The PDK used here is ASAP7 with modified .lib files: the timing, capacitance and power values were changed, while the .lef, .gds and wire RC files are unchanged. All results below are for the modified .lib, and differ from what the original PDK gives.

## config.mk

```make
export PLATFORM = asap7
export DESIGN_NAME = mem_arbiter
export DESIGN_NICKNAME = d
export VERILOG_FILES = /design/src/rtl/mem_arbiter.sv
export SDC_FILE = /design/constraint.sdc
export NUM_CORES = 1
export LEC_CHECK = 0
export ABC_AREA = 1
export BUFFER_PORTS_ARGS = -buffer_cell BUFx4_ASAP7_75t_R
export CORE_MARGIN = 1.5
export CORE_UTILIZATION = 51
export CORNER = WC
export DETAILED_ROUTE_END_ITERATION = 7
export PLACE_DENSITY = 0.87
export RECOVER_POWER = 100
export REMOVE_ABC_BUFFERS = 1
export SLEW_MARGIN = 40
export SYNTH_ARGS = -nofsm -noshare
export SYNTH_HDL_FRONTEND = slang
export SYNTH_SLANG_ARGS = --single-unit
export TNS_END_PERCENT = 50
export WC_NLDM_LIB_FILES = /design/modified/asap7sc7p5t_AO_RVT_SS_nldm_211120.lib /design/modified/asap7sc7p5t_INVBUF_RVT_SS_nldm_220122.lib /design/modified/asap7sc7p5t_OA_RVT_SS_nldm_211120.lib /design/modified/asap7sc7p5t_SIMPLE_RVT_SS_nldm_211120.lib /design/modified/asap7sc7p5t_SEQ_RVT_SS_nldm_220123.lib
```

## constraint.sdc

```tcl
# times in ps, capacitances in fF
create_clock -name clk -period 770 [get_ports clk]
set_clock_uncertainty 20 [all_clocks]
set_input_delay 154 -clock clk [delete_from_list [all_inputs] [get_ports clk]]
set_output_delay 154 -clock clk [all_outputs]
set_load 1 [all_outputs]
```

## src/rtl/mem_arbiter.sv

```systemverilog
// mem_arbiter: shares the single main-memory port between the I-cache and
// D-cache miss handlers. D requests win over I requests. Fills issue one
// address per cycle for a whole block and hand returning words to the owner.
// D-cache stores go out as single-cycle write-throughs.
// Optional build macro MEM_ARB_PERF_CNT_EN adds four 16-bit saturating
// counters: completed I fills, completed D fills, D writes, and IDLE cycles
// in which both caches were requesting.
module mem_arbiter #(
    parameter int ADDR_W          = 16,
    parameter int DATA_W          = 16,
    parameter int WORDS_PER_BLOCK = 8,
    parameter int MEM_LAT         = 4,
    localparam int IDX_W          = $clog2(WORDS_PER_BLOCK)
) (
    input  logic              clk,
    input  logic              rst_n,
    input  logic              i_req,
    input  logic [ADDR_W-1:0] i_addr,
    input  logic              d_req,
    input  logic              d_we,
    input  logic [ADDR_W-1:0] d_addr,
    input  logic [DATA_W-1:0] d_wdata,
    output logic              i_grant,
    output logic              d_grant,
    output logic              i_fill_valid,
    output logic              d_fill_valid,
    output logic [DATA_W-1:0] fill_data,
    output logic [IDX_W-1:0]  fill_idx,
    output logic              i_done,
    output logic              d_done,
    output logic              mem_en,
    output logic              mem_wr,
    output logic [ADDR_W-1:0] mem_addr,
    output logic [DATA_W-1:0] mem_wdata,
    input  logic [DATA_W-1:0] mem_rdata,
    input  logic              mem_data_valid,
    output logic [2:0]        dbg_state
`ifdef MEM_ARB_PERF_CNT_EN
    ,
    output logic [15:0]       i_fill_cnt,
    output logic [15:0]       d_fill_cnt,
    output logic [15:0]       d_write_cnt,
    output logic [15:0]       contention_cnt
`endif
);

    // Handshake: a cache raises *_req and holds it (with its address/data
    // stable) until *_done pulses; *_grant is high for the whole operation
    // and dropping *_req mid-operation does not abort it.

    typedef enum logic [2:0] {
        DRAIN   = 3'd0,
        IDLE    = 3'd1,
        I_FILL  = 3'd2,
        D_FILL  = 3'd3,
        D_WRITE = 3'd4
    } state_t;

    localparam int                DRAIN_W  = (MEM_LAT > 1) ? $clog2(MEM_LAT) : 1;
    localparam int                BLK_BITS = IDX_W + 1;
    localparam logic [ADDR_W-1:0] BLK_MASK = ~ADDR_W'((1 << BLK_BITS) - 1);

    state_t              state_q, state_d;
    logic [DRAIN_W-1:0]  drain_cnt_q, drain_cnt_d;
    logic [IDX_W:0]      issue_cnt_q, issue_cnt_d;
    logic [IDX_W-1:0]    recv_cnt_q, recv_cnt_d;
    logic [ADDR_W-1:0]   base_q, base_d;

    assign dbg_state = state_q;

    // State and counter registers; reset lands in DRAIN with everything cleared.
    always_ff @(posedge clk) begin
        if (!rst_n) begin
            state_q     <= DRAIN;
            drain_cnt_q <= '0;
            issue_cnt_q <= '0;
            recv_cnt_q  <= '0;
            base_q      <= '0;
        end else begin
            state_q     <= state_d;
            drain_cnt_q <= drain_cnt_d;
            issue_cnt_q <= issue_cnt_d;
            recv_cnt_q  <= recv_cnt_d;
            base_q      <= base_d;
        end
    end

    // Next-state, counters and all port outputs, decoded from the current state.
    always_comb begin
        state_d      = state_q;
        drain_cnt_d  = drain_cnt_q;
        issue_cnt_d  = issue_cnt_q;
        recv_cnt_d   = recv_cnt_q;
        base_d       = base_q;
        i_grant      = 1'b0;
        d_grant      = 1'b0;
        i_fill_valid = 1'b0;
        d_fill_valid = 1'b0;
        fill_data    = '0;
        fill_idx     = '0;
        i_done       = 1'b0;
        d_done       = 1'b0;
        mem_en       = 1'b0;
        mem_wr       = 1'b0;
        mem_addr     = '0;
        mem_wdata    = '0;

        case (state_q)
            DRAIN: begin
                // Let any read issued before reset come back and be dropped.
                if (drain_cnt_q == DRAIN_W'(MEM_LAT - 1)) begin
                    drain_cnt_d = '0;
                    state_d     = IDLE;
                end else begin
                    drain_cnt_d = drain_cnt_q + 1'b1;
                end
            end
            IDLE: begin
                issue_cnt_d = '0;
                recv_cnt_d  = '0;
                if (d_req) begin
                    base_d  = d_addr & BLK_MASK;
                    state_d = d_we ? D_WRITE : D_FILL;
                end else if (i_req) begin
                    base_d  = i_addr & BLK_MASK;
                    state_d = I_FILL;
                end
            end
            I_FILL, D_FILL: begin
                i_grant  = (state_q == I_FILL);
                d_grant  = (state_q == D_FILL);
                fill_idx = recv_cnt_q;
                if (issue_cnt_q < (IDX_W + 1)'(WORDS_PER_BLOCK)) begin
                    mem_en      = 1'b1;
                    mem_addr    = base_q | ADDR_W'({issue_cnt_q[IDX_W-1:0], 1'b0});
                    issue_cnt_d = issue_cnt_q + 1'b1;
                end
                if (mem_data_valid) begin
                    i_fill_valid = i_grant;
                    d_fill_valid = d_grant;
                    fill_data    = mem_rdata;
                    recv_cnt_d   = recv_cnt_q + 1'b1;
                    if (recv_cnt_q == IDX_W'(WORDS_PER_BLOCK - 1)) begin
                        i_done  = i_grant;
                        d_done  = d_grant;
                        state_d = IDLE;
                    end
                end
            end
            D_WRITE: begin
                d_grant   = 1'b1;
                mem_en    = 1'b1;
                mem_wr    = 1'b1;
                mem_addr  = d_addr;
                mem_wdata = d_wdata;
                d_done    = 1'b1;
                state_d   = IDLE;
            end
            default: begin
                state_d = DRAIN;
            end
        endcase
    end

`ifdef MEM_ARB_PERF_CNT_EN
    logic [15:0] i_fill_cnt_q, i_fill_cnt_d;
    logic [15:0] d_fill_cnt_q, d_fill_cnt_d;
    logic [15:0] d_write_cnt_q, d_write_cnt_d;
    logic [15:0] contention_cnt_q, contention_cnt_d;

    assign i_fill_cnt     = i_fill_cnt_q;
    assign d_fill_cnt     = d_fill_cnt_q;
    assign d_write_cnt    = d_write_cnt_q;
    assign contention_cnt = contention_cnt_q;

    // Saturating event counts; each holds once it reaches all-ones.
    always_comb begin
        i_fill_cnt_d     = i_fill_cnt_q;
        d_fill_cnt_d     = d_fill_cnt_q;
        d_write_cnt_d    = d_write_cnt_q;
        contention_cnt_d = contention_cnt_q;
        if (i_done && i_fill_cnt_q != 16'hFFFF)
            i_fill_cnt_d = i_fill_cnt_q + 16'd1;
        if (d_done && state_q == D_FILL && d_fill_cnt_q != 16'hFFFF)
            d_fill_cnt_d = d_fill_cnt_q + 16'd1;
        if (d_done && state_q == D_WRITE && d_write_cnt_q != 16'hFFFF)
            d_write_cnt_d = d_write_cnt_q + 16'd1;
        if (state_q == IDLE && i_req && d_req && contention_cnt_q != 16'hFFFF)
            contention_cnt_d = contention_cnt_q + 16'd1;
    end

    // Counter registers, cleared by reset.
    always_ff @(posedge clk) begin
        if (!rst_n) begin
            i_fill_cnt_q     <= '0;
            d_fill_cnt_q     <= '0;
            d_write_cnt_q    <= '0;
            contention_cnt_q <= '0;
        end else begin
            i_fill_cnt_q     <= i_fill_cnt_d;
            d_fill_cnt_q     <= d_fill_cnt_d;
            d_write_cnt_q    <= d_write_cnt_d;
            contention_cnt_q <= contention_cnt_d;
        end
    end
`endif

endmodule

```

## asap7_excerpts/config.mk

```make
# Excerpt of asap7/config.mk
# A value set with ?= is a default, which the design's own settings replace.
export DONT_USE_CELLS          = *x1p*_ASAP7* *xp*_ASAP7*
export DONT_USE_CELLS          += SDF* ICG*
export IO_PLACER_H             ?= M4
export IO_PLACER_V             ?= M5
export PLACE_DENSITY ?= 0.60
export MIN_ROUTING_LAYER       ?= M2
export MIN_CLK_ROUTING_LAYER   ?= M4
export MAX_ROUTING_LAYER       ?= M7
```

## asap7_excerpts/tech.lef

```lef
# Excerpt of asap7/lef/asap7_tech_1x_201209.lef
LAYER M2
  TYPE ROUTING ;
  DIRECTION HORIZONTAL ;
  WIDTH 0.018 ;
  PITCH 0.045 0.036 ;
END M2
LAYER M3
  TYPE ROUTING ;
  DIRECTION VERTICAL ;
  PITCH 0.036 ;
  WIDTH 0.018 ;
END M3
LAYER M4
  TYPE ROUTING ;
  DIRECTION HORIZONTAL ;
  PITCH 0.048 ;
  WIDTH 0.024 ;
END M4
LAYER M5
  TYPE ROUTING ;
  DIRECTION VERTICAL ;
  PITCH 0.048 ;
  WIDTH 0.024 ;
END M5
LAYER M6
  TYPE ROUTING ;
  DIRECTION HORIZONTAL ;
  PITCH 0.064 ;
  WIDTH 0.032 ;
END M6
LAYER M7
  TYPE ROUTING ;
  DIRECTION VERTICAL ;
  PITCH 0.064 ;
  WIDTH 0.032 ;
  TYPE ROUTING ;
  DIRECTION VERTICAL ;
END M7
# Excerpt of asap7/lef/asap7sc7p5t_28_R_1x_220121a.lef
SITE asap7sc7p5t
  CLASS CORE ;
  SIZE 0.054 BY 0.270 ;
END asap7sc7p5t
```

## asap7_excerpts/setRC.tcl

```tcl
# Excerpt of asap7/setRC.tcl
# kohm/um and fF/um, for estimates until the routed wires are extracted.
set_layer_rc -layer M2 -resistance 4.62311E-02 -capacitance 1.84542E-01
set_layer_rc -layer M3 -resistance 3.63251E-02 -capacitance 1.53955E-01
set_layer_rc -layer M4 -resistance 2.03083E-02 -capacitance 1.89434E-01
set_layer_rc -layer M5 -resistance 1.93005E-02 -capacitance 1.71593E-01
set_layer_rc -layer M6 -resistance 1.18619E-02 -capacitance 1.76146E-01
set_layer_rc -layer M7 -resistance 1.25311E-02 -capacitance 1.47030E-01
set_wire_rc -signal -resistance 3.23151E-02 -capacitance 1.73323E-01
set_wire_rc -clock -resistance 5.13971E-02 -capacitance 1.44549E-01
```

## asap7_excerpts/modified/cells.lib

```liberty
/* modified .lib (not the original values) */
/* An excerpt, not the whole library; the values are the modified ones that the flow read. It holds,
   for a selection of cell families, the type with the most total area after synthesis. Some cells
   of the worst setup path after layout are included. Some of that path's arcs have their delay
   table, with only the index points near the path's slews and loads. Further tables are examples,
   with their first few index points only. All files have the units and conditions of the first.
   Everything else is left out. */
/* /design/modified/asap7sc7p5t_AO_RVT_SS_nldm_211120.lib (modified) */
library (asap7sc7p5t_AO_RVT_SS_nldm_211120) {
  delay_model : table_lookup;
  capacitive_load_unit (1,ff);
  leakage_power_unit : "1pW";
  time_unit : "1ps";
  voltage_unit : "1V";
  nom_voltage : 0.63;
  lu_table_template (delay_template_7x7_x1) {
    variable_1 : input_net_transition;
    variable_2 : total_output_net_capacitance;
  }
  power_lut_template (power_template_7x7_x1) {
    variable_1 : input_transition_time;
    variable_2 : total_output_net_capacitance;
  }
  cell (AO21x1_ASAP7_75t_R) {
    area : 0.08748;
    pin (Y) {
      direction : output;
      function : "(A1 * A2) + (B)";
      timing () {
        related_pin : "A1";
        timing_sense : positive_unate;
        timing_type : combinational;
        cell_rise (delay_template_7x7_x1) {
          index_1 ("20, 40, 80");
          index_2 ("0.72, 1.44");
          values ( \
            "16.3639, 19.3735", \
            "18.8892, 21.9364", \
            "22.6373, 25.7246" \
          );
        }
      }
    }
    pin (A1) {
      direction : input;
      capacitance : 0.401315;
      rise_capacitance : 0.401315;
      fall_capacitance : 0.395507;
    }
    pin (A2) {
      direction : input;
      capacitance : 0.412037;
      rise_capacitance : 0.411851;
      fall_capacitance : 0.412037;
    }
    pin (B) {
      direction : input;
      capacitance : 0.41273;
      rise_capacitance : 0.409766;
      fall_capacitance : 0.41273;
    }
  }
  cell (AOI21x1_ASAP7_75t_R) {
    area : 0.11664;
    leakage_power () {
      value : 2260.96;
    }
    pin (Y) {
      direction : output;
      function : "(!A1 * !B) + (!A2 * !B)";
      internal_power () {
        related_pin : "B";
        when : "(!A1 * !A2)";
        rise_power (power_template_7x7_x1) {
          index_1 ("5, 10");
          index_2 ("0.36, 0.72, 1.44");
          values ( \
            "0.150489, 0.152332, 0.154124", \
            "0.147896, 0.148873, 0.151409" \
          );
        }
      }
    }
    pin (A1) {
      direction : input;
      capacitance : 0.802971;
      rise_capacitance : 0.796232;
      fall_capacitance : 0.802971;
    }
    pin (A2) {
      direction : input;
      capacitance : 0.690575;
      rise_capacitance : 0.690575;
      fall_capacitance : 0.68882;
    }
    pin (B) {
      direction : input;
      capacitance : 0.831753;
      rise_capacitance : 0.831753;
      fall_capacitance : 0.830107;
    }
  }
}
/* /design/modified/asap7sc7p5t_INVBUF_RVT_SS_nldm_220122.lib (modified) */
library (asap7sc7p5t_INVBUF_RVT_SS_nldm_211120) {
  lu_table_template (delay_template_7x7_x1) {
    variable_1 : input_net_transition;
    variable_2 : total_output_net_capacitance;
  }
  power_lut_template (power_template_7x7_x1) {
    variable_1 : input_transition_time;
    variable_2 : total_output_net_capacitance;
  }
  cell (BUFx2_ASAP7_75t_R) {
    area : 0.0729;
    leakage_power () {
      value : 1376.71;
    }
    pin (Y) {
      direction : output;
      function : "A";
      internal_power () {
        related_pin : "A";
        rise_power (power_template_7x7_x1) {
          index_1 ("5, 10");
          index_2 ("1.44, 2.88");
          values ( \
            "0.101331, 0.105947", \
            "0.0999303, 0.104391" \
          );
        }
      }
    }
    pin (A) {
      direction : input;
      capacitance : 0.44572;
      rise_capacitance : 0.44572;
      fall_capacitance : 0.44561;
    }
  }
  cell (BUFx4_ASAP7_75t_R) {
    area : 0.10206;
    pin (Y) {
      direction : output;
      function : "A";
      timing () {
        related_pin : "A";
        timing_sense : positive_unate;
        timing_type : combinational;
        cell_rise (delay_template_7x7_x1) {
          index_1 ("5, 10");
          index_2 ("2.88, 5.76, 11.52");
          values ( \
            "26.4751, 31.1836, 39.3301", \
            "27.842, 32.5759, 40.7172" \
          );
        }
      }
    }
    pin (A) {
      direction : input;
      capacitance : 0.450019;
      rise_capacitance : 0.450019;
      fall_capacitance : 0.449359;
    }
  }
  cell (INVx1_ASAP7_75t_R) {
    area : 0.04374;
    leakage_power () {
      value : 982.95;
    }
    pin (Y) {
      direction : output;
      function : "!A";
    }
    pin (A) {
      direction : input;
      capacitance : 0.428287;
      rise_capacitance : 0.428287;
      fall_capacitance : 0.427803;
    }
  }
  cell (INVx6_ASAP7_75t_R) {
    area : 0.11664;
    pin (Y) {
      direction : output;
      function : "!A";
      timing () {
        related_pin : "A";
        timing_sense : negative_unate;
        timing_type : combinational;
        cell_rise (delay_template_7x7_x1) {
          index_1 ("40, 80, 160");
          index_2 ("5.76, 11.52");
          values ( \
            "21.0091, 28.8329", \
            "27.7146, 38.7712", \
            "36.562, 51.8116" \
          );
        }
      }
    }
    pin (A) {
      direction : input;
      capacitance : 2.39161;
      rise_capacitance : 2.39161;
      fall_capacitance : 2.38882;
    }
  }
}
/* /design/modified/asap7sc7p5t_OA_RVT_SS_nldm_211120.lib (modified) */
library (asap7sc7p5t_OA_RVT_SS_nldm_211120) {
  lu_table_template (delay_template_7x7_x1) {
    variable_1 : input_net_transition;
    variable_2 : total_output_net_capacitance;
  }
  cell (OAI21x1_ASAP7_75t_R) {
    area : 0.11664;
    leakage_power () {
      value : 2157.41;
    }
    pin (Y) {
      direction : output;
      function : "(!A1 * !A2) + (!B)";
      timing () {
        related_pin : "A1";
        timing_sense : negative_unate;
        timing_type : combinational;
        cell_rise (delay_template_7x7_x1) {
          index_1 ("5, 10, 20");
          index_2 ("0.72, 1.44, 2.88");
          values ( \
            "12.0897, 15.8306, 23.1977", \
            "13.2183, 16.9415, 24.3615", \
            "15.6387, 19.3713, 26.8049" \
          );
        }
      }
    }
    pin (A1) {
      direction : input;
      capacitance : 0.781462;
      rise_capacitance : 0.781462;
      fall_capacitance : 0.774045;
    }
    pin (A2) {
      direction : input;
      capacitance : 0.664519;
      rise_capacitance : 0.664519;
      fall_capacitance : 0.663099;
    }
    pin (B) {
      direction : input;
      capacitance : 0.887346;
      rise_capacitance : 0.886646;
      fall_capacitance : 0.887346;
    }
  }
}
/* /design/modified/asap7sc7p5t_SIMPLE_RVT_SS_nldm_211120.lib (modified) */
library (asap7sc7p5t_SIMPLE_RVT_SS_nldm_211120) {
  lu_table_template (delay_template_7x7_x1) {
    variable_1 : input_net_transition;
    variable_2 : total_output_net_capacitance;
  }
  cell (AND3x1_ASAP7_75t_R) {
    area : 0.08748;
    leakage_power () {
      value : 1522.88;
    }
    pin (Y) {
      direction : output;
      function : "(A * B * C)";
      timing () {
        related_pin : "A";
        timing_sense : positive_unate;
        timing_type : combinational;
        cell_rise (delay_template_7x7_x1) {
          index_1 ("160, 320");
          index_2 ("0.72, 1.44");
          values ( \
            "41.7342, 45.743", \
            "54.0851, 58.4553" \
          );
        }
      }
    }
    pin (A) {
      direction : input;
      capacitance : 0.444421;
      rise_capacitance : 0.443107;
      fall_capacitance : 0.444421;
    }
    pin (B) {
      direction : input;
      capacitance : 0.414018;
      rise_capacitance : 0.414018;
      fall_capacitance : 0.406607;
    }
    pin (C) {
      direction : input;
      capacitance : 0.413378;
      rise_capacitance : 0.413378;
      fall_capacitance : 0.404535;
    }
  }
  cell (NAND2x1_ASAP7_75t_R) {
    area : 0.08748;
    pin (Y) {
      direction : output;
      function : "(!A) + (!B)";
      timing () {
        related_pin : "B";
        timing_sense : negative_unate;
        timing_type : combinational;
        cell_fall (delay_template_7x7_x1) {
          index_1 ("20, 40");
          index_2 ("1.44, 2.88");
          values ( \
            "11.432, 15.624", \
            "14.9559, 20.1906" \
          );
        }
      }
    }
    pin (A) {
      direction : input;
      capacitance : 0.721421;
      rise_capacitance : 0.721421;
      fall_capacitance : 0.696088;
    }
    pin (B) {
      direction : input;
      capacitance : 0.721066;
      rise_capacitance : 0.720995;
      fall_capacitance : 0.721066;
    }
  }
  cell (NAND3x1_ASAP7_75t_R) {
    area : 0.16038;
    leakage_power () {
      value : 1064.56;
    }
    pin (Y) {
      direction : output;
      function : "(!A) + (!B) + (!C)";
    }
    pin (A) {
      direction : input;
      capacitance : 0.940134;
      rise_capacitance : 0.939276;
      fall_capacitance : 0.940134;
    }
    pin (B) {
      direction : input;
      capacitance : 0.913466;
      rise_capacitance : 0.913466;
      fall_capacitance : 0.879263;
    }
    pin (C) {
      direction : input;
      capacitance : 0.873038;
      rise_capacitance : 0.873038;
      fall_capacitance : 0.832135;
    }
  }
  cell (NOR2x1_ASAP7_75t_R) {
    area : 0.08748;
    leakage_power () {
      value : 1555.41;
    }
    pin (Y) {
      direction : output;
      function : "(!A * !B)";
      timing () {
        related_pin : "A";
        timing_sense : negative_unate;
        timing_type : combinational;
        cell_rise (delay_template_7x7_x1) {
          index_1 ("5, 10, 20");
          index_2 ("0.72, 1.44");
          values ( \
            "12.6897, 16.9213", \
            "14.1749, 18.4379", \
            "16.746, 21.0408" \
          );
        }
      }
    }
    pin (A) {
      direction : input;
      capacitance : 0.761566;
      rise_capacitance : 0.739605;
      fall_capacitance : 0.761566;
    }
    pin (B) {
      direction : input;
      capacitance : 0.77408;
      rise_capacitance : 0.77408;
      fall_capacitance : 0.772684;
    }
  }
  cell (OR2x2_ASAP7_75t_R) {
    area : 0.08748;
    leakage_power () {
      value : 1593.63;
    }
    pin (Y) {
      direction : output;
      function : "(A) + (B)";
      timing () {
        related_pin : "A";
        timing_sense : positive_unate;
        timing_type : combinational;
        cell_rise (delay_template_7x7_x1) {
          index_1 ("5, 10, 20");
          index_2 ("1.44, 2.88");
          values ( \
            "25.4445, 30.6202", \
            "27.2813, 32.452", \
            "30.7616, 35.919" \
          );
        }
      }
    }
    pin (A) {
      direction : input;
      capacitance : 0.397349;
      rise_capacitance : 0.3903;
      fall_capacitance : 0.397349;
    }
    pin (B) {
      direction : input;
      capacitance : 0.40893;
      rise_capacitance : 0.40893;
      fall_capacitance : 0.408085;
    }
  }
  cell (XOR2x2_ASAP7_75t_R) {
    area : 0.16038;
    leakage_power () {
      value : 3192.78;
    }
    pin (Y) {
      direction : output;
      function : "(A * !B) + (!A * B)";
      timing () {
        related_pin : "A";
        timing_sense : positive_unate;
        timing_type : combinational;
        when : "!B";
        cell_rise (delay_template_7x7_x1) {
          index_1 ("5, 10");
          index_2 ("1.44, 2.88");
          values ( \
            "29.4809, 34.93", \
            "30.7808, 36.2183" \
          );
        }
      }
    }
    pin (A) {
      direction : input;
      capacitance : 0.728639;
      rise_capacitance : 0.673816;
      fall_capacitance : 0.728639;
    }
    pin (B) {
      direction : input;
      capacitance : 0.774994;
      rise_capacitance : 0.774994;
      fall_capacitance : 0.768111;
    }
  }
}
/* /design/modified/asap7sc7p5t_SEQ_RVT_SS_nldm_220123.lib (modified) */
library (asap7sc7p5t_SEQ_RVT_SS_nldm_220123) {
  lu_table_template (delay_template_7x7) {
    variable_1 : input_net_transition;
    variable_2 : total_output_net_capacitance;
  }
  power_lut_template (passive_power_template_7x1) {
    variable_1 : input_transition_time;
  }
  cell (DFFHQNx1_ASAP7_75t_R) {
    area : 0.2916;
    leakage_power () {
      value : 3683.44;
    }
    pin (QN) {
      direction : output;
      function : "IQN";
      timing () {
        related_pin : "CLK";
        timing_sense : non_unate;
        timing_type : rising_edge;
        cell_fall (delay_template_7x7) {
          index_1 ("40, 80, 160");
          index_2 ("1.44, 2.88, 5.76");
          values ( \
            "45.6483, 52.3214, 62.04", \
            "51.0699, 57.7402, 67.4577", \
            "58.6602, 65.3488, 75.0669" \
          );
        }
      }
    }
    pin (CLK) {
      direction : input;
      capacitance : 0.415373;
      rise_capacitance : 0.415307;
      fall_capacitance : 0.415373;
      internal_power () {
        when : "(!D * !QN)";
        fall_power (passive_power_template_7x1) {
          index_1 ("5, 10, 20");
          values ( \
            "0.379094, 0.377327, 0.373886" \
          );
        }
      }
    }
    pin (D) {
      direction : input;
      capacitance : 0.487995;
      rise_capacitance : 0.487995;
      fall_capacitance : 0.482351;
    }
    ff (IQN,IQNN) {
      clocked_on : "CLK";
      next_state : "!D";
    }
  }
}
```

(results with the modified .lib)
## Word-level counts from Yosys, hierarchy flattened

Cells that the tools add are included.

| storage, ports and cells | value |
|---|---|
| flip-flop bits (word level) | 28 |
| output and inout port bits | 62 |

| cells by class | value |
|---|---|
| $add $sub $neg | 3 |
| magnitude comparators | 1 |
| eq/ne operators | 11 |
| mux-type cells | 35 |
| bitwise gates (word level) | 1 |
| reduce and logical (&&, ||, !) cells | 8 |

Operators with widths:

| operator | number |
|---|---|
| 2-to-1 mux 16 bit | 6 |
| one-hot mux 16 bit (2 select lines) | 1 |
| 2-to-1 mux 3 bit | 8 |
| bitwise OR 16 x 4 -> 16 bit | 1 |
| 2-to-1 mux 1 bit | 12 |
| one-hot mux 3 bit (4 select lines) | 1 |
| != test 2 bit (second input constant) | 4 |
| one-hot mux 4 bit (2 select lines) | 1 |
| equality test 3 x 2 -> 1 bit (second input constant) | 2 |
| equality test 3 bit (second input constant) | 2 |
| one-hot mux 1 bit (2 select lines) | 3 |
| one-hot mux 3 bit (2 select lines) | 1 |
| AND reduction 2 bit | 3 |
| adder 4 x 1 -> 4 bit (second input constant) | 1 |
| less-than comparator 4 bit (second input constant) | 1 |
| 2-to-1 mux 4 bit | 1 |
| AND reduction 4 bit | 1 |
| nonzero test 2 bit | 2 |
| adder 3 x 1 -> 3 bit (second input constant) | 1 |
| equality test 3 x 1 -> 1 bit (second input constant) | 1 |
| logical NOT 3 bit | 1 |
| != test 3 bit (second input constant) | 1 |
| adder 2 x 1 -> 2 bit (second input constant) | 1 |
| equality test 2 bit (second input constant) | 1 |
| 2 further kinds | 2 |

## Depth between registers and ports, before layout

| logic depth | value |
|---|---|
| depth after elaboration | 4 |
| gate-level depth with buffers | 8 |

## Least setup slack after synthesis

Ideal clock, no wire load.

| timing path | value |
|---|---|
| path type | input to output |
| start | in mem_data_valid |
| end | out fill_data[12] |
| data arrival time | 257.6 ps |
| data required time | 596.0 ps |
| path slack | 338.4 ps |
| stages on the path | 4 |
| path buffers | 3 |
| path through | BUFx2 BUFx2 AND3x1 BUFx2 |

| between the ends | value |
|---|---|
| word-level cells in the longest chain between the ends | 2 |

RTL lines:

| item | RTL line | RTL |
|---|---|---|
| start, declared | 36 | `input logic mem_data_valid,` |
| 2-to-1 mux 16 bit | 138 | `if (mem_data_valid) begin` |
| 2-to-1 mux 16 bit | 108 | `case (state_q)` |
| end, declared | 27 | `output logic [DATA_W-1:0] fill_data,` |

Every way passes these cells.

## Worst setup path after layout

| timing path | value |
|---|---|
| start | reg state_q[1] (netlist: dbg_state[1]) |
| end | out d_done |

| between the ends | value |
|---|---|
| word-level cells in the longest chain between the ends | 4 |
| elaborated cells between the ends (all ways) | 7 |
| those cells by class | 3 x eq/ne; 3 x mux; 1 x reduce/logical |

RTL lines:

| item | RTL line | RTL |
|---|---|---|
| start, declared | 63 | `state_t state_q, state_d;` |
| start signal, assigned | 80 | `state_q <= state_d;` |
| equality test 3 x 2 -> 1 bit | 108, 131 |  |
| 2-to-1 mux 1 bit | 143 | `if (recv_cnt_q == IDX_W'(WORDS_PER_BLOCK - 1)) begin` |
| 2-to-1 mux 1 bit | 138 |  |
| one-hot mux 1 bit (2 select lines) (*) | 108 |  |
| end, declared | 30 | `output logic d_done,` |

Every way passes the cells marked *; elsewhere a longest branch is shown, timed or not.

## Cells and area after synthesis, for the excerpt's cell types

Instances and area:

| library cell | number | total area (um^2) |
|---|---|---|
| DFFHQNx1 | 24 | 6.998 |
| BUFx2 | 67 | 4.884 |
| AOI21x1 | 39 | 4.549 |
| AND3x1 | 42 | 3.674 |
| AO21x1 | 19 | 1.662 |
| INVx1 | 30 | 1.312 |
| NAND3x1 | 5 | 0.802 |
| NAND2x1 | 8 | 0.700 |
| NOR2x1 | 5 | 0.437 |
| XOR2x2 | 2 | 0.321 |
| OAI21x1 | 2 | 0.233 |
| INVx6 | 1 | 0.117 |
| OR2x2 | 1 | 0.087 |
| types not in the excerpt (15) | 57 | 6.794 |
| all cells | 302 | 32.572 |

## Cell delays on the worst setup path of the routed design

Loads are pin plus wire capacitance. Wire resistance can move a delay away from a plain table lookup.

| start of the path | value |
|---|---|
| path type | register to output |
| clock arrival at the launching flip-flop | 54.1 ps |

Arcs:

| library cell | pins | transitions | input wire delay (ps) | input transition (ps) | fanout | load capacitance (fF) | arc delay (ps) | arrival at the output (ps) |
|---|---|---|---|---|---|---|---|---|
| DFFHQNx1 | CLK->QN | rise->fall | 0.0 | 47.5 | 4 | 5.60 | 62.3 | 116.4 |
| INVx6 | A->Y | fall->rise | 0.4 | 42.1 | 8 | 5.41 | 20.6 | 137.4 |
| NAND2x1 | B->Y | rise->fall | 0.9 | 24.5 | 4 | 2.71 | 16.1 | 154.3 |
| INVx1 | A->Y | fall->rise | 0.1 | 25.0 | 38 | 24.06 | 156.7 | 311.2 |
| AND3x1 | A->Y | rise->rise | 8.5 | 349.6 | 2 | 0.99 | 58.0 | 377.7 |
| AO21x1 | A1->Y | rise->rise | 0.1 | 20.6 | 1 | 0.49 | 15.5 | 393.3 |
| BUFx4 | A->Y | rise->rise | 0.0 | 9.3 | 1 | 1.48 | 25.3 | 418.6 |

| end of the path | value |
|---|---|
| data arrival time | 418.8 ps |
| data required time | 596.0 ps |
| path slack | 177.2 ps |

(results with the modified .lib)
==> impl_metrics.yaml <==
job:
  drv_cap: 0
routing:
  via_count: 2660
  wire_per_inst_um: 1.93
  drt_wl_total_um: 795
  vias_per_cell: 6.46
  dr.pass1.iters: 2
  ant_nets: 0
  drt_iter0_drc: 70
  drc: 0
layout:
  layout_commonest_cell: "BUFx4"
  drive_gt1_frac: 0.446
  nets: 425
  num_antenna_cells: 0
  mostFrequentLayoutCells: "BUFx4 (125), AND3x1 (42), AOI21x1 (39), INVx1 (32), DFFHQNx1 (24)"
  fillerInstances: 356
  final_cells: 412
  syn2layout_area_growth_pct: 25.5
  fin_area_um2: 40.9
critical_path:
  rr_startpoint: "dbg_state[2]$_SDFFE_PN0P_"
  crit_path_start_kind: "flop"
  crit_required_ps: 596
  crit_start: "dbg_state[1]$_SDFFE_PN0P_"
  critPathKind: "reg2out"
  cp_max_fo: 38
  rr_worst_depth: 6
  endpoint_kind: "primary output"
  arrival_ps: 419
outcome:
  status: "finished with violations"
  violations: "slew limit"
timing:
  final_max_slew_viol_count: 39
  slew_headroom: -0.0924
  final_hold_viol_count: 0
  max_freq_mhz: 1690
  setup_viol: 0
  worst_pin_slew_ps: 350
  period_minus_slack_ps: 593
  tns_ps: 0
  min_period_over_period: 0.770
  rsz0062_at_grt: "no"
floorplanning:
  die_h_um: 11.0
  boundaryPins: 132
  die_area_um2: 121
  core_region_area_um2: 62.2
  start_util: 0.524
  num_rows: 29
  fp.dieW_um: 11.0
placement:
  place_area_um2: 40.8
  numPortBuffers: 127
  gp_congestion: 0.508
  dp_hpwl_um: 647
  dp_cells: 408
pwr:
  p_leak_nw: 632
  power_mw: 0.0964
  power_density_nw_per_um2: 2360
  max-vdd-ir-drop_mv: 0.812
logic_synthesis:
  ys_ff_latch: 24
  avgSynthCellArea_um2: 0.108
  ys_seq_area_frac: 0.215
  synth_cells: 302
  synth_area_um2: 32.6
  ys.flop_type: "DFFHQNx1"
  yosys_warnings: 1
  synthArstFlopShare: 0
  synthDistinctLibCells: 28
worst_hold_path:
  hold_class: "reg2reg"
  min-delay-start: "base_q[11]$_SDFFE_PN0P_"
  hold_depth: 1
grt:
  first_global_vias: 2444
  grt_max_degree: 39
  grt_usage: 0.0761
  grt_pass1_wl_um: 1220
  overflow: 0
clock_network:
  root_buffer: "BUFx2"
  clock-sinks: 24
  clk_pin_slew_worst_paths_ps: 52
  postCtsSetupBuffers: 0
  hold_buffers: 0
  clk_latency_ps: 57
  h-tree-depth: 1
  clk_path_buf_depth: 2
  cts_resized: 0
  cts_tree: "built"
  cts-buffers-inserted: 3
routing by layer:
metal	global-route usage	wire length, um	vias to the layer above
M7	0	0	-
M6	0	0	0
M5	0.0451	75	0
M4	0.0269	102	60
M3	0.131	311	212
M2	0.172	306	1328
M1	-	-	1060
final cells by class:
class | count | area [um2] | area share
clock buffer | 3 | 0.219 | 0.00535
timing repair buffer | 127 | 12.9 | 0.316
clock inverter | 1 | 0.0875 | 0.00214
inverter | 34 | 1.57 | 0.0385
multi-input combinational | 165 | 17.4 | 0.426
tap | 58 | 1.69 | 0.0414
sequential | 24 | 7.00 | 0.171
synth_stat cells, types with 2 or more instances:
library cell	instances	share of area
BUFx6f	2	0.0090
NAND2x2	3	0.013
AOI211x1	3	0.016
AND3x1	42	0.11
AND2x2	14	0.038
XOR2x2	2	0.0098
AOI21x1	39	0.14
AO21x1	19	0.051
BUFx3	7	0.019
AO32x1	15	0.054
INVx1	30	0.040
OAI21x1	2	0.0072
NAND3x1	5	0.025
BUFx12f	2	0.016
NAND2x1	8	0.021
DFFHQNx1	24	0.21
BUFx2	67	0.15
INVx2	2	0.0036
AND2x4	2	0.0090
OA21x2	2	0.0063
NOR2x1	5	0.013
final timing paths:
path	to	slack (ps)
hold reg to reg	base_q[11]$_SDFFE_PN0P_	15
setup / recovery	d_done	177
setup reg to reg	issue_cnt_q[1]$_SDFFE_PN0P_	402
hold / removal	base_q[11]$_SDFFE_PN0P_	15
cells by family (layout without fill, tap and decap cells):
group	Yosys count	count (layout)	share of synthesized area
buf+inv	113	165	0.247
simple gates	82	82	0.247
flops	24	24	0.215
compound gates	81	81	0.281
xor+xnor	2	2	0.00985
state kept, by name (all words and copies together), names as in the netlist:
| register | flops |
|---|---|
| drain_cnt_q | 2 |
| dbg_state | 3 |
| base_q | 12 |
| issue_cnt_q | 4 |
| recv_cnt_q | 3 |
worst max-delay path, stage by stage, from the launching register on:
cell,delay (ps)
DFFHQNx1,62
INVx6,21
NAND2x1,16
INVx1,157
AND3x1,58
AO21x1,15
BUFx4,25
metrics by stage:
stage / setup WS [ps] / util / hold WS [ps]
floorplan: 399 / - / 15.0
global placement: 330 / 0.656 / 15.9
detailed placement: 329 / 0.657 / 16.1
CTS: 302 / 0.662 / 15.4
global route: 156 / 0.658 / 16.2
finish: 177 / 0.658 / 15.3
power breakdown:
group / leakage, nW / switching (mW) / total (mW) / internal [mW]
registers: 73.3 / 0.00418 / 0.0379 / 0.0336
clock network: 4.03 / 0.00861 / 0.0113 / 0.00273
logic: 555 / 0.0264 / 0.0472 / 0.0202
total: 632 / 0.0392 / 0.0964 / 0.0566
Note: power is estimated with default switching activity, not from simulation.
